--- config.mk ---
export PLATFORM = ihp-sg13g2
export DESIGN_NAME = buffer_readout
export DESIGN_NICKNAME = d
export VERILOG_FILES = /design/src/rtl/buffer_readout_pkg.sv /design/src/rtl/buffer_readout.sv
export SDC_FILE = /design/constraint.sdc
export NUM_CORES = 1
export LEC_CHECK = 0
export BUFFER_PORTS_ARGS = -buffer_cell sg13g2_buf_2
export CORE_UTILIZATION = 40
export CTS_BUF_LIST = sg13g2_buf_16
export DETAILED_ROUTE_END_ITERATION = 16
export GPL_TIMING_DRIVEN = 0
export HOLD_SLACK_MARGIN = 0.02
export PLACE_DENSITY = 0.65
export SLEW_MARGIN = 20
export SYNTH_ARGS = -nofsm -noshare
export SYNTH_HDL_FRONTEND = slang
export SYNTH_SLANG_ARGS = --single-unit
--- constraint.sdc ---
create_clock -name CLK104MHZ -period 1.3 [get_ports CLK104MHZ]
set_input_delay 0.065 -clock CLK104MHZ [delete_from_list [all_inputs] [get_ports CLK104MHZ]]
set_output_delay 0.065 -clock CLK104MHZ [all_outputs]
set_load 0.05 [all_outputs]
--- src/rtl/buffer_readout_pkg.sv ---
// Shared types and widths for the ping-pong buffer readout block.
// The CSUM state exists only when READOUT_CHECKSUM_EN is defined.
package buffer_readout_pkg;

    localparam int ADDR_W        = 12;
    localparam int SAMPLE_W      = 12;
    localparam int DEFAULT_DEPTH = 4096;

`ifdef READOUT_CHECKSUM_EN
    typedef enum logic [2:0] {
        IDLE,
        ISSUE,
        WAIT,
        HOLD,
        DONE,
        CSUM
    } state_t;
`else
    typedef enum logic [2:0] {
        IDLE,
        ISSUE,
        WAIT,
        HOLD,
        DONE
    } state_t;
`endif

endpackage

--- src/rtl/buffer_readout.sv ---
// Reads a filled bank word by word and streams it out over a valid/ready link.
// Define READOUT_CHECKSUM_EN to append an XOR checksum word to every frame.
module buffer_readout
    import buffer_readout_pkg::*;
#(
    parameter int DEPTH  = DEFAULT_DEPTH,
    parameter int RD_LAT = 1
) (
    input  logic                CLK104MHZ,
    input  logic                rst,
    input  logic                bank_full,
    output logic                activeBRAMselect,
    output logic [ADDR_W-1:0]   sampleRequest,
    input  logic [SAMPLE_W-1:0] sendSample,
    output logic [SAMPLE_W-1:0] out_data,
    output logic                out_valid,
    input  logic                out_ready,
    output logic                frame_done,
    output logic                overrun
);

    localparam logic [ADDR_W-1:0] LAST_ADDR = ADDR_W'(DEPTH - 1);
    localparam logic [1:0]        LAT_LAST  = 2'(RD_LAT - 1);

    state_t                state_reg;
    logic                  bank_reg;
    logic [ADDR_W-1:0]     addr_reg;
    logic [1:0]            lat_cnt_reg;
    logic [SAMPLE_W-1:0]   data_reg;
    logic                  valid_reg;
    logic                  done_reg;
    logic                  overrun_reg;
`ifdef READOUT_CHECKSUM_EN
    logic [SAMPLE_W-1:0]   csum_reg;
`endif

    always_ff @(posedge CLK104MHZ) begin
        if (rst) begin
            state_reg   <= IDLE;
            bank_reg    <= 1'b0;
            addr_reg    <= '0;
            lat_cnt_reg <= '0;
            data_reg    <= '0;
            valid_reg   <= 1'b0;
            done_reg    <= 1'b0;
            overrun_reg <= 1'b0;
`ifdef READOUT_CHECKSUM_EN
            csum_reg    <= '0;
`endif
        end else begin
            done_reg <= 1'b0;
            unique case (state_reg)
                IDLE, DONE: begin
                    if (bank_full) begin
                        bank_reg  <= ~bank_reg;
                        addr_reg  <= '0;
`ifdef READOUT_CHECKSUM_EN
                        csum_reg  <= '0;
`endif
                        state_reg <= ISSUE;
                    end else begin
                        state_reg <= IDLE;
                    end
                end
                ISSUE: begin
                    lat_cnt_reg <= '0;
                    state_reg   <= WAIT;
                end
                WAIT: begin
                    // Address is held through WAIT, so the bank output is stable when captured.
                    if (lat_cnt_reg == LAT_LAST) begin
                        data_reg  <= sendSample;
                        valid_reg <= 1'b1;
                        state_reg <= HOLD;
                    end else begin
                        lat_cnt_reg <= lat_cnt_reg + 2'd1;
                    end
                end
                HOLD: begin
                    if (out_ready) begin
                        valid_reg <= 1'b0;
`ifdef READOUT_CHECKSUM_EN
                        csum_reg  <= csum_reg ^ data_reg;
`endif
                        if (addr_reg == LAST_ADDR) begin
                            addr_reg  <= '0;
`ifdef READOUT_CHECKSUM_EN
                            state_reg <= CSUM;
`else
                            state_reg <= DONE;
                            done_reg  <= 1'b1;
`endif
                        end else begin
                            addr_reg  <= addr_reg + ADDR_W'(1);
                            state_reg <= ISSUE;
                        end
                    end
                end
`ifdef READOUT_CHECKSUM_EN
                CSUM: begin
                    // First cycle loads the checksum word; later cycles wait for its transfer.
                    if (!valid_reg) begin
                        data_reg  <= csum_reg;
                        valid_reg <= 1'b1;
                    end else if (out_ready) begin
                        valid_reg <= 1'b0;
                        state_reg <= DONE;
                        done_reg  <= 1'b1;
                    end
                end
`endif
                default: state_reg <= IDLE;
            endcase

            if (bank_full && state_reg != IDLE && state_reg != DONE) begin
                overrun_reg <= 1'b1;
            end
        end
    end

    assign activeBRAMselect = bank_reg;
    assign sampleRequest    = addr_reg;
    assign out_data         = data_reg;
    assign out_valid        = valid_reg;
    assign frame_done       = done_reg;
    assign overrun          = overrun_reg;

endmodule

# Yosys cells after proc, flatten, opt, wreduce, memory -nomap -nowiden

Cells that the tools add are included.

Register bits: 33

Add/sub/neg operators: 2
Eq/ne operators: 10
Multiplexer cells: 15
Bitwise gates (word level): 3
Reductions and logical operators: 16

Operator list:

| cell                    | number |
|---|---|
| $mux W12                | 3 |
| $pmux W12 S2            | 1 |
| $add A12 B1 Y12 const B | 1 |
| $eq A12 B12 Y1 const B  | 1 |
| $pmux W3 S4             | 1 |
| $mux W3                 | 3 |
| $ne A2 B2 Y1 const B    | 4 |
| $reduce_and A2 Y1       | 4 |
| $eq A3 B2 Y1 const B    | 2 |
| $reduce_and A3 Y1       | 2 |
| $reduce_bool A2 Y1      | 3 |
| $mux W1                 | 4 |
| $pmux W2 S2             | 1 |
| $eq A3 B1 Y1 const B    | 1 |
| $eq A3 B3 Y1 const B    | 1 |
| $logic_not A3 Y1        | 1 |
| $ne A3 B3 Y1 const B    | 1 |
| $not A1 Y1              | 3 |
| $reduce_bool A3 Y1      | 1 |
| $reduce_or A3 Y1        | 1 |
| $add A2 B1 Y2 const B   | 1 |
| $logic_and A1 B1 Y1     | 2 |
| $logic_not A2 Y1        | 1 |
| $mux W2                 | 1 |
| 2 further kinds         | 2 |

# Longest topological paths before layout

Gate-level depths: netlist of run 1.

Depth after elaboration: 4
Gate-level depth with buffers: 6
Gate-level depth less buffers: 4

# Worst setup path before layout of run 1

No wires, ideal clock.

Kind: flip-flop to flip-flop
Start: reg addr_reg[0] (netlist: sampleRequest[0])
End: reg state_reg[0]
Setup time: 0.125 ns
Arrival time: 1.000 ns
Required time: 1.175 ns
Setup slack: 0.175 ns
Stages on the path, launching flop included: 6
Clock period less this slack: 1.125 ns
Cells stage by stage: dfrbpq_1 > and4_1 > buf_2 > nand4_1 > nor3_1 > nor3_1

Cells in the longest elaborated chain, start to end: 4

RTL lines:

| what                   | RTL line             | source |
|---|---|---|
| start, declared        | buffer_readout.sv:27 | `logic [ADDR_W-1:0] addr_reg;` |
| start signal, assigned | buffer_readout.sv:94 | `addr_reg <= addr_reg + ADDR_W'(1);` |
| $eq A12 B12 Y1         | buffer_readout.sv:85 | `if (addr_reg == LAST_ADDR) begin` |
| $mux W3                | buffer_readout.sv:85 |  |
| $mux W3                | buffer_readout.sv:80 | `if (out_ready) begin` |
| $pmux W3 S4            | buffer_readout.sv:52 | `unique case (state_reg)` |
| end signal, assigned   | buffer_readout.sv:60 | `state_reg <= ISSUE;` |
| end signal, assigned   | buffer_readout.sv:62 | `state_reg <= IDLE;` |
| end signal, assigned   | buffer_readout.sv:90 | `state_reg <= DONE;` |
| end, declared          | buffer_readout.sv:25 | `state_t state_reg;` |

Every way passes these cells. The select of a mux whose other input is x is not followed.
A chain may end at the register's enable or synchronous reset.

# Worst setup path after layout of run 1

Start: reg state_reg[1]
End: reg addr_reg[11] (netlist: sampleRequest[11])

Cells in the longest elaborated chain, start to end: 4
Elaborated cells between the ends (all ways): 9

RTL lines:

| what                                                                | RTL line             | source |
|---|---|---|
| start signal, assigned                                              | buffer_readout.sv:39 | `state_reg <= IDLE;` |
| start signal, assigned                                              | buffer_readout.sv:60 |  |
| start signal, assigned                                              | buffer_readout.sv:62 |  |
| $eq A3 B3 Y1 / $logic_not A3 Y1 (equally long branches)             | buffer_readout.sv:52 |  |
| $reduce_or A2 Y1                                                    | buffer_readout.sv:52 |  |
| $ne A2 B2 Y1 (no line) / $reduce_bool A2 Y1 (equally long branches) | -                    |  |
| $reduce_and A3 Y1 (no line)                                         | -                    |  |

Several ways; a longest one is shown, not always the timed one.

==> flow_summary.toml, run 1 <==
[die]
dieArea_mm2 = 0.0151
fp.dieH_um = 123
initial_utilization = 0.426
fp.dieW_um = 123
io_pins = 44
rows = 22
coreArea_mm2 = 0.00726
taps = 0

[clock_network]
numCtsBuffers = 9
hold_buffers = 0
htreeDepth = 3
path_clk_slew_ns = 0.02
cts.sinks = 33
clock_latency_ns = 0.16
clockRootBuffer = "buf_16"
cts_tree = "done"
clockBufferDepth = 2

[power_and_ir_drop]
pwr-share-clk = 0.453
ir_drop_v = 0.00617
p_switching_uw = 556
leakagePower_uw = 0.205
power.internal_uw = 2540
p_sw_frac = 0.180
power_density_mw_per_mm2 = 716
pwr-share-seq = 0.466
power_frac_comb = 0.081

[logic_synthesis]
avgSynthCellArea_um2 = 16.2
ys_seq_area_frac = 0.522
synth_seq_cells = 33
mappedNetlistArea_mm2 = 0.00310
synth_cell_type_count = 29
yosys_warnings = 1
syn_inst = 191

[worst_setup_path]
r2r_slack_ns = 0.11
crit_family = "simple AND/OR/NAND/NOR gates"
crit_start = "state_reg[1]"
max_stage_delay_ns = 0.22
r2r-start = "state_reg[1]"
worstPathArrival_ns = 1.21
slowest_stage = "or4_1"
path_buf_inv = 3
path_depth = 7
cp.required_ns = 1.33
critPathKind = "flop to flop"
crit_path_end_kind = "flop"
path_cells = "buf_8, buf_2, nor2b_2, buf_1, nand2_1, or4_1, o21ai_1"
r2r_cells = 7
startpoint_type = "flop"
r2r_end = "sampleRequest[11]"
cp_max_fo = 8

[detailed_routing]
drt-metal2-wl_um = 3720
wl_metal4_um = 95
post_drt_wl_per_cell_um = 21.4
top_layer_used = "Metal5"
vias = 1588
avgViaCountPerCell = 5.33
metal3_length_um = 2570
dr.pass1.iters = 4
drtAntennaViolNets = 0
drc = 0
finalWirelength_um = 6380
drtIter0Drc = 77

[sta]
slew_viol_final = 0
tightest_slew_ns = 0.205
min_period_over_period = 0.912
finalHoldViolations = 0
rsz0062_at_grt = "false"
setup_viol = 0
drv_fanout = 0
clock.fmax_mhz = 843
fin_crit_ns = 1.19
timing.hold.ws_ns = 0.0718
skew_ns = 0.00444
relSlewSlack = 0.918

[place]
gp_congestion = 0.486
io_buffers = 43
hpwlAfterDp_um = 4740

[hold_path]
hold_end = "out_data[7]"
hold_start = "sendSample[7]"
holdPathStages = 3
hold_class = "input port to flop"

[grt]
grt.overflow.total = 0
grt_first_pass_wirelength_um = 10600
grt_pass1_vias = 1701
grt_usage = 0.0631
antenna_found_initial = 0
grt_max_degree = 9

[cells_and_area]
nets = 309
area_delta_synth_final_pct = 39.7
fin_util = 0.596
num_antenna_cells = 0
final_layout_size_suffix_gt1_frac = 0.245

[job]
maxCapViolations = 0

[run_status]
run_status = "finished clean"
==> kinds of logic (layout without fill, tap and decap cells) <==
logic type	count (synthesis)	after routing	share of synthesized area
buf+inv	20	95	0.0621
compound gates	51	51	0.154
xor+xnor	1	1	0.00469
flops	33	33	0.522
other cells	1	33	0.00234
simple gates	85	85	0.255
==> synth_stat cells <==
master | number | share of area
nand2b_1 | 3 | 0.0088
buf_2 | 3 | 0.0088
or4_1 | 3 | 0.014
nor2b_2 | 1 | 0.0041
o21ai_1 | 14 | 0.041
nor2_1 | 7 | 0.016
nor4_2 | 1 | 0.0070
nand3b_1 | 4 | 0.016
nand3_1 | 7 | 0.021
tiehi | 1 | 0.0023
a21oi_1 | 30 | 0.088
inv_1 | 8 | 0.014
nor2_2 | 1 | 0.0035
nor3_1 | 5 | 0.015
and4_1 | 1 | 0.0047
nor4_1 | 3 | 0.011
a22oi_1 | 6 | 0.021
nand4_1 | 7 | 0.025
nor2b_1 | 6 | 0.018
and2_1 | 4 | 0.012
and3_1 | 2 | 0.0082
a21o_1 | 1 | 0.0041
buf_8 | 3 | 0.023
dfrbpq_1 | 33 | 0.52
nand2_1 | 29 | 0.068
or3_1 | 1 | 0.0041
buf_4 | 1 | 0.0047
buf_1 | 5 | 0.012
xor2_1 | 1 | 0.0047
==> tightest hold or removal path, delay by kind of cell <==
family / cells / cell delay (ns)
AOI/OAI and AO/OA: 1 / 0.04
buffers and inverters: 1 / 0.06
and+or+nand+nor: 1 / 0.03
==> metrics by stage <==
step,worst slack [ns],total power [uW],setup TNS [ns],area (um2),std cells
2_1_floorplan,0.175,1610,0,3330,223
3_3_place_gp,0.199,1680,0,3720,266
3_5_place_dp,-0.0819,1690,-0.841,3800,277
4_1_cts,0.0153,3110,0,4280,297
5_1_grt,0.0210,3190,0,4330,298
6_report,0.114,3100,0,4330,298
==> routing by layer <==
metal | vias up | global-route usage
Metal1 | 875 | -
Metal2 | 690 | 0.172
Metal3 | 21 | 0.0910
Metal4 | 2 | 0
Metal5 | - | 0
==> cells in the final DEF, fill, tap and decap left out, drive strengths merged <==
cell type,Yosys,final
a21o,1,1
a21oi,30,30
a22oi,6,6
and2,4,4
and3,2,2
and4,1,1
buf,12,80
dfrbpq,33,33
inv,8,15
nand2,29,29
nand2b,3,3
nand3,7,7
nand3b,4,4
nand4,7,7
nor2,8,8
nor2b,7,7
nor3,5,5
nor4,4,4
o21ai,14,14
or3,1,1
or4,3,3
tiehi,1,33
xor2,1,1
==> how the worst max path moves through the flow <==
stage               slack, ns                end
floorplan                0.17       state_reg[0]
global placement         0.20       state_reg[0]
detailed placement      -0.08   sampleRequest[4]
CTS                      0.02   sampleRequest[8]
global route             0.02   sampleRequest[8]
finish                   0.11  sampleRequest[11]
==> repair_timing <==
| item | 4_1_cts | 5_1_grt |
|---|---|---|
| setup endpoints to repair | 16 | 24 |
| pin swaps | 2 | 5 |
| setup buffers | 4 | 1 |
| resized for setup | 2 | 9 |
==> area by class of cell <==
type / instances / area (um2)
fill: 421 / 2940
sequential: 33 / 1620
multi-input combinational: 137 / 1290
timing repair buffer: 59 / 543
clock buffer: 9 / 408
tie: 33 / 240
buffer: 12 / 149
inverter: 8 / 43.5
clock inverter: 7 / 38.1
==> power groups by stage <==
stage | Sequential [uW] | Combinational [uW] | Clock [uW]
after floorplan | 1500 | 105 | 0
after global placement | 1450 | 226 | 0
after detailed placement | 1450 | 235 | 0
after CTS | 1440 | 245 | 1420
after global routing | 1450 | 276 | 1470
final | 1440 | 251 | 1400
Power figures use the tool's default switching activity.
==> inputs of run 2 (changes only) <==
--- a/config.mk
+++ b/config.mk
@@ -5,13 +5,13 @@
 export SDC_FILE = /design/constraint.sdc
 export NUM_CORES = 1
 export LEC_CHECK = 0
+export ABC_AREA = 1
 export BUFFER_PORTS_ARGS = -buffer_cell sg13g2_buf_2
 export CORE_UTILIZATION = 40
 export CTS_BUF_LIST = sg13g2_buf_16
 export DETAILED_ROUTE_END_ITERATION = 16
 export GPL_TIMING_DRIVEN = 0
-export HOLD_SLACK_MARGIN = 0.02
-export PLACE_DENSITY = 0.65
+export PLACE_DENSITY = 0.66
 export SLEW_MARGIN = 20
 export SYNTH_ARGS = -nofsm -noshare
 export SYNTH_HDL_FRONTEND = slang
==> run 2 against run 1 <==
The run now ends with setup timing unresolved. Fmax is 10% lower. Utilization is 4.4 points higher. Combinational power is 78% higher. Die area is 6.5% lower. Largest cell class unchanged. Largest power group unchanged.
==> flow_summary.toml, run 2 <==
[cells_and_area]
final_layout_size_suffix_gt1_frac = 0.271
area_delta_synth_final_pct = 50.5
nets = 310
final-seq-area_mm2 = 0.00163
design_area_mm2 = 0.00424
layout_common_cells = "buf_2, buf_1, inv_1"
fin_util = 0.640
instances_no_fill = 299
num_antenna_cells = 0
mostFrequentLayoutCell = "buf_2"
fillers = 350
multiInputGateArea_mm2 = 0.00103

[worst_setup_path]
worstPathArrival_ns = 1.34
r2r_cells = 7
cp_max_fo = 5
r2r-start = "sampleRequest[1]"
cp.required_ns = 1.32
startpoint_type = "flop"
r2r_slack_ns = -0.02
critPathKind = "flop to flop"
crit_path_end_kind = "flop"
r2r_end = "frame_done"

[detailed_routing]
post_drt_wl_per_cell_um = 19.7
metal3_length_um = 2900
drt-metal2-wl_um = 2900
drc = 0
vias = 1506
dr.pass1.iters = 4
drtAntennaViolNets = 0
finalWirelength_um = 5890
drtIter0Drc = 100
wl_metal4_um = 98
avgViaCountPerCell = 5.04

[die]
taps = 0
fp.dieH_um = 119
fp.dieW_um = 119
dieArea_mm2 = 0.0142
io_pins = 44
rows = 21
initial_utilization = 0.425
coreArea_mm2 = 0.00663

[logic_synthesis]
synth_seq_cells = 33
synth.mux.area_fraction = 0
synth_top_cell_area_share = 0.573
yosys_warnings = 1
ys_top_cells_by_area = "dfrbpq_1, a21oi_1, o21ai_1"
netlist_top_cells_count = "dfrbpq_1, a21oi_1, inv_1"
ys_seq_area_frac = 0.573
synth_most_common_cell = "dfrbpq_1"
synth-simple-area-share = 0.177
synth_cell_type_count = 25
syn_inst = 176
synth-xor-area-share = 0
synthFlopType = "dfrbpq_1"
synth_comb_area_leader = "simple AND/OR/NAND/NOR gates"
mappedNetlistArea_mm2 = 0.00282
synth_compound_area_frac = 0.172
avgSynthCellArea_um2 = 16.0
synth_top_area_cell = "dfrbpq_1"

[sta]
drv_fanout = 0
min_period_over_period = 1.02
skew_ns = 0.00200
finalHoldViolations = 0
setup_viol = 2
fin_crit_ns = 1.32
fin_ws_ns = -0.0246
clock.fmax_mhz = 755
tightest_slew_ns = 0.204
relSlewSlack = 0.919
slew_viol_final = 0
rsz0062_at_grt = "true"

[grt]
antenna_found_initial = 0
grt_first_pass_wirelength_um = 8810
grt_usage = 0.0580
grt_max_degree = 9
grt.overflow.total = 0
grt_pass1_vias = 1477

[place]
hpwlAfterDp_um = 4060
io_buffers = 42
dp.cells = 258
gp_congestion = 0.472
placed_area_mm2 = 0.00350

[hold_path]
hold_end = "out_data[0]"
holdPathStages = 3
hold_start = "sendSample[0]"
hold_class = "input port to flop"

[clock_network]
clockBufferDepth = 2
path_clk_slew_ns = 0.02
cts.sinks = 33
clock_latency_ns = 0.16
clockRootBuffer = "buf_16"
numCtsBuffers = 9
cts_tree = "done"
htreeDepth = 3

[run_status]
run_status = "finished, violations left"
violations = "setup timing"

[power_and_ir_drop]
leakagePower_uw = 0.177
power_density_mw_per_mm2 = 791
ir_drop_v = 0.00696

[job]
maxCapViolations = 0
run 2: changes by cell type after synthesis, sizes merged, moves of 3 or more:
cell	delta
nor2	+6
nand2	-15
buf	-6
nor3	+6
a22oi	-6
nand3b	-3
or4	-3
and2	-3
o21ai	+6
nand3	-5
inv	+22
nand4	-4
nor2b	-4
run 2: cells by family (layout without fill, tap and decap cells):
family          Yosys count  in the layout
compound gates           52             52
buf+inv                  36            127
flops                    33             33
other cells               1             33
simple gates             54             54
run 2: what timing repair did:
item | in CTS | in global routing
setup buffers | 3 | 22
gates resized for setup | 10 | 12
endpoints found under the setup margin | 13 | 21
pin swaps | 3 | 10
hold buffers | 0 | 0
run 2: routing by layer:
layer / part of all wire / track usage
Metal2: 0.49 / 0.133
Metal3: 0.49 / 0.102
Metal4: 0.017 / 0
Metal5: 0 / 0
run 2: area by class of cell:
class                      instances  area share
inverter                          30      0.0406
buffer                             6      0.0141
tie                               33      0.0564
clock buffer                       9      0.0962
timing repair buffer              75       0.158
sequential                        33       0.383
multi-input combinational        106       0.243
clock inverter                     7     0.00898
run 2: worst max path at each step:
stage | end | slack, ns | from | cells after the start
after global routing | frame_done | -0.13 | sampleRequest[1] | 7
final | frame_done | -0.02 | sampleRequest[1] | 7
after global placement | sampleRequest[4] | -0.07 | state_reg[0] | 9
after CTS | sampleRequest[4] | 0.0007 | state_reg[0] | 12
after floorplan | state_reg[0] | 0.02 | sampleRequest[1] | 9
after detailed placement | sampleRequest[5] | -0.39 | state_reg[0] | 12
run 2: metrics by stage:
step / hold slack, ns / power [uW] / setup slack, ns / setup TNS (ns)
finish: 0.109 / 3360 / -0.0246 / -0.0485
global route: 0.0998 / 3470 / -0.134 / -0.497
floorplan: 0.194 / 1780 / 0.0176 / 0
global placement: 0.265 / 1880 / -0.0706 / -0.442
detailed placement: 0.268 / 1900 / -0.393 / -2.95
CTS: 0.0990 / 3340 / 0.000686 / 0
run 2: power breakdown:
| group | internal (uW) | switching, uW |
|---|---|---|
| Combinational | 156 | 290 |
| Clock | 1020 | 381 |
| Sequential | 1490 | 24.2 |
| Total | 2660 | 695 |
run 2: critical path, cell delays in order, from the launching register on:
cell and delay [ns]:
dfrbpq_2 0.19, nand2_2 0.08, nor3_2 0.11, nand4_1 0.17, nor3_2 0.20, nand4_1 0.23
buf_1 0.13, nor4_2 0.09
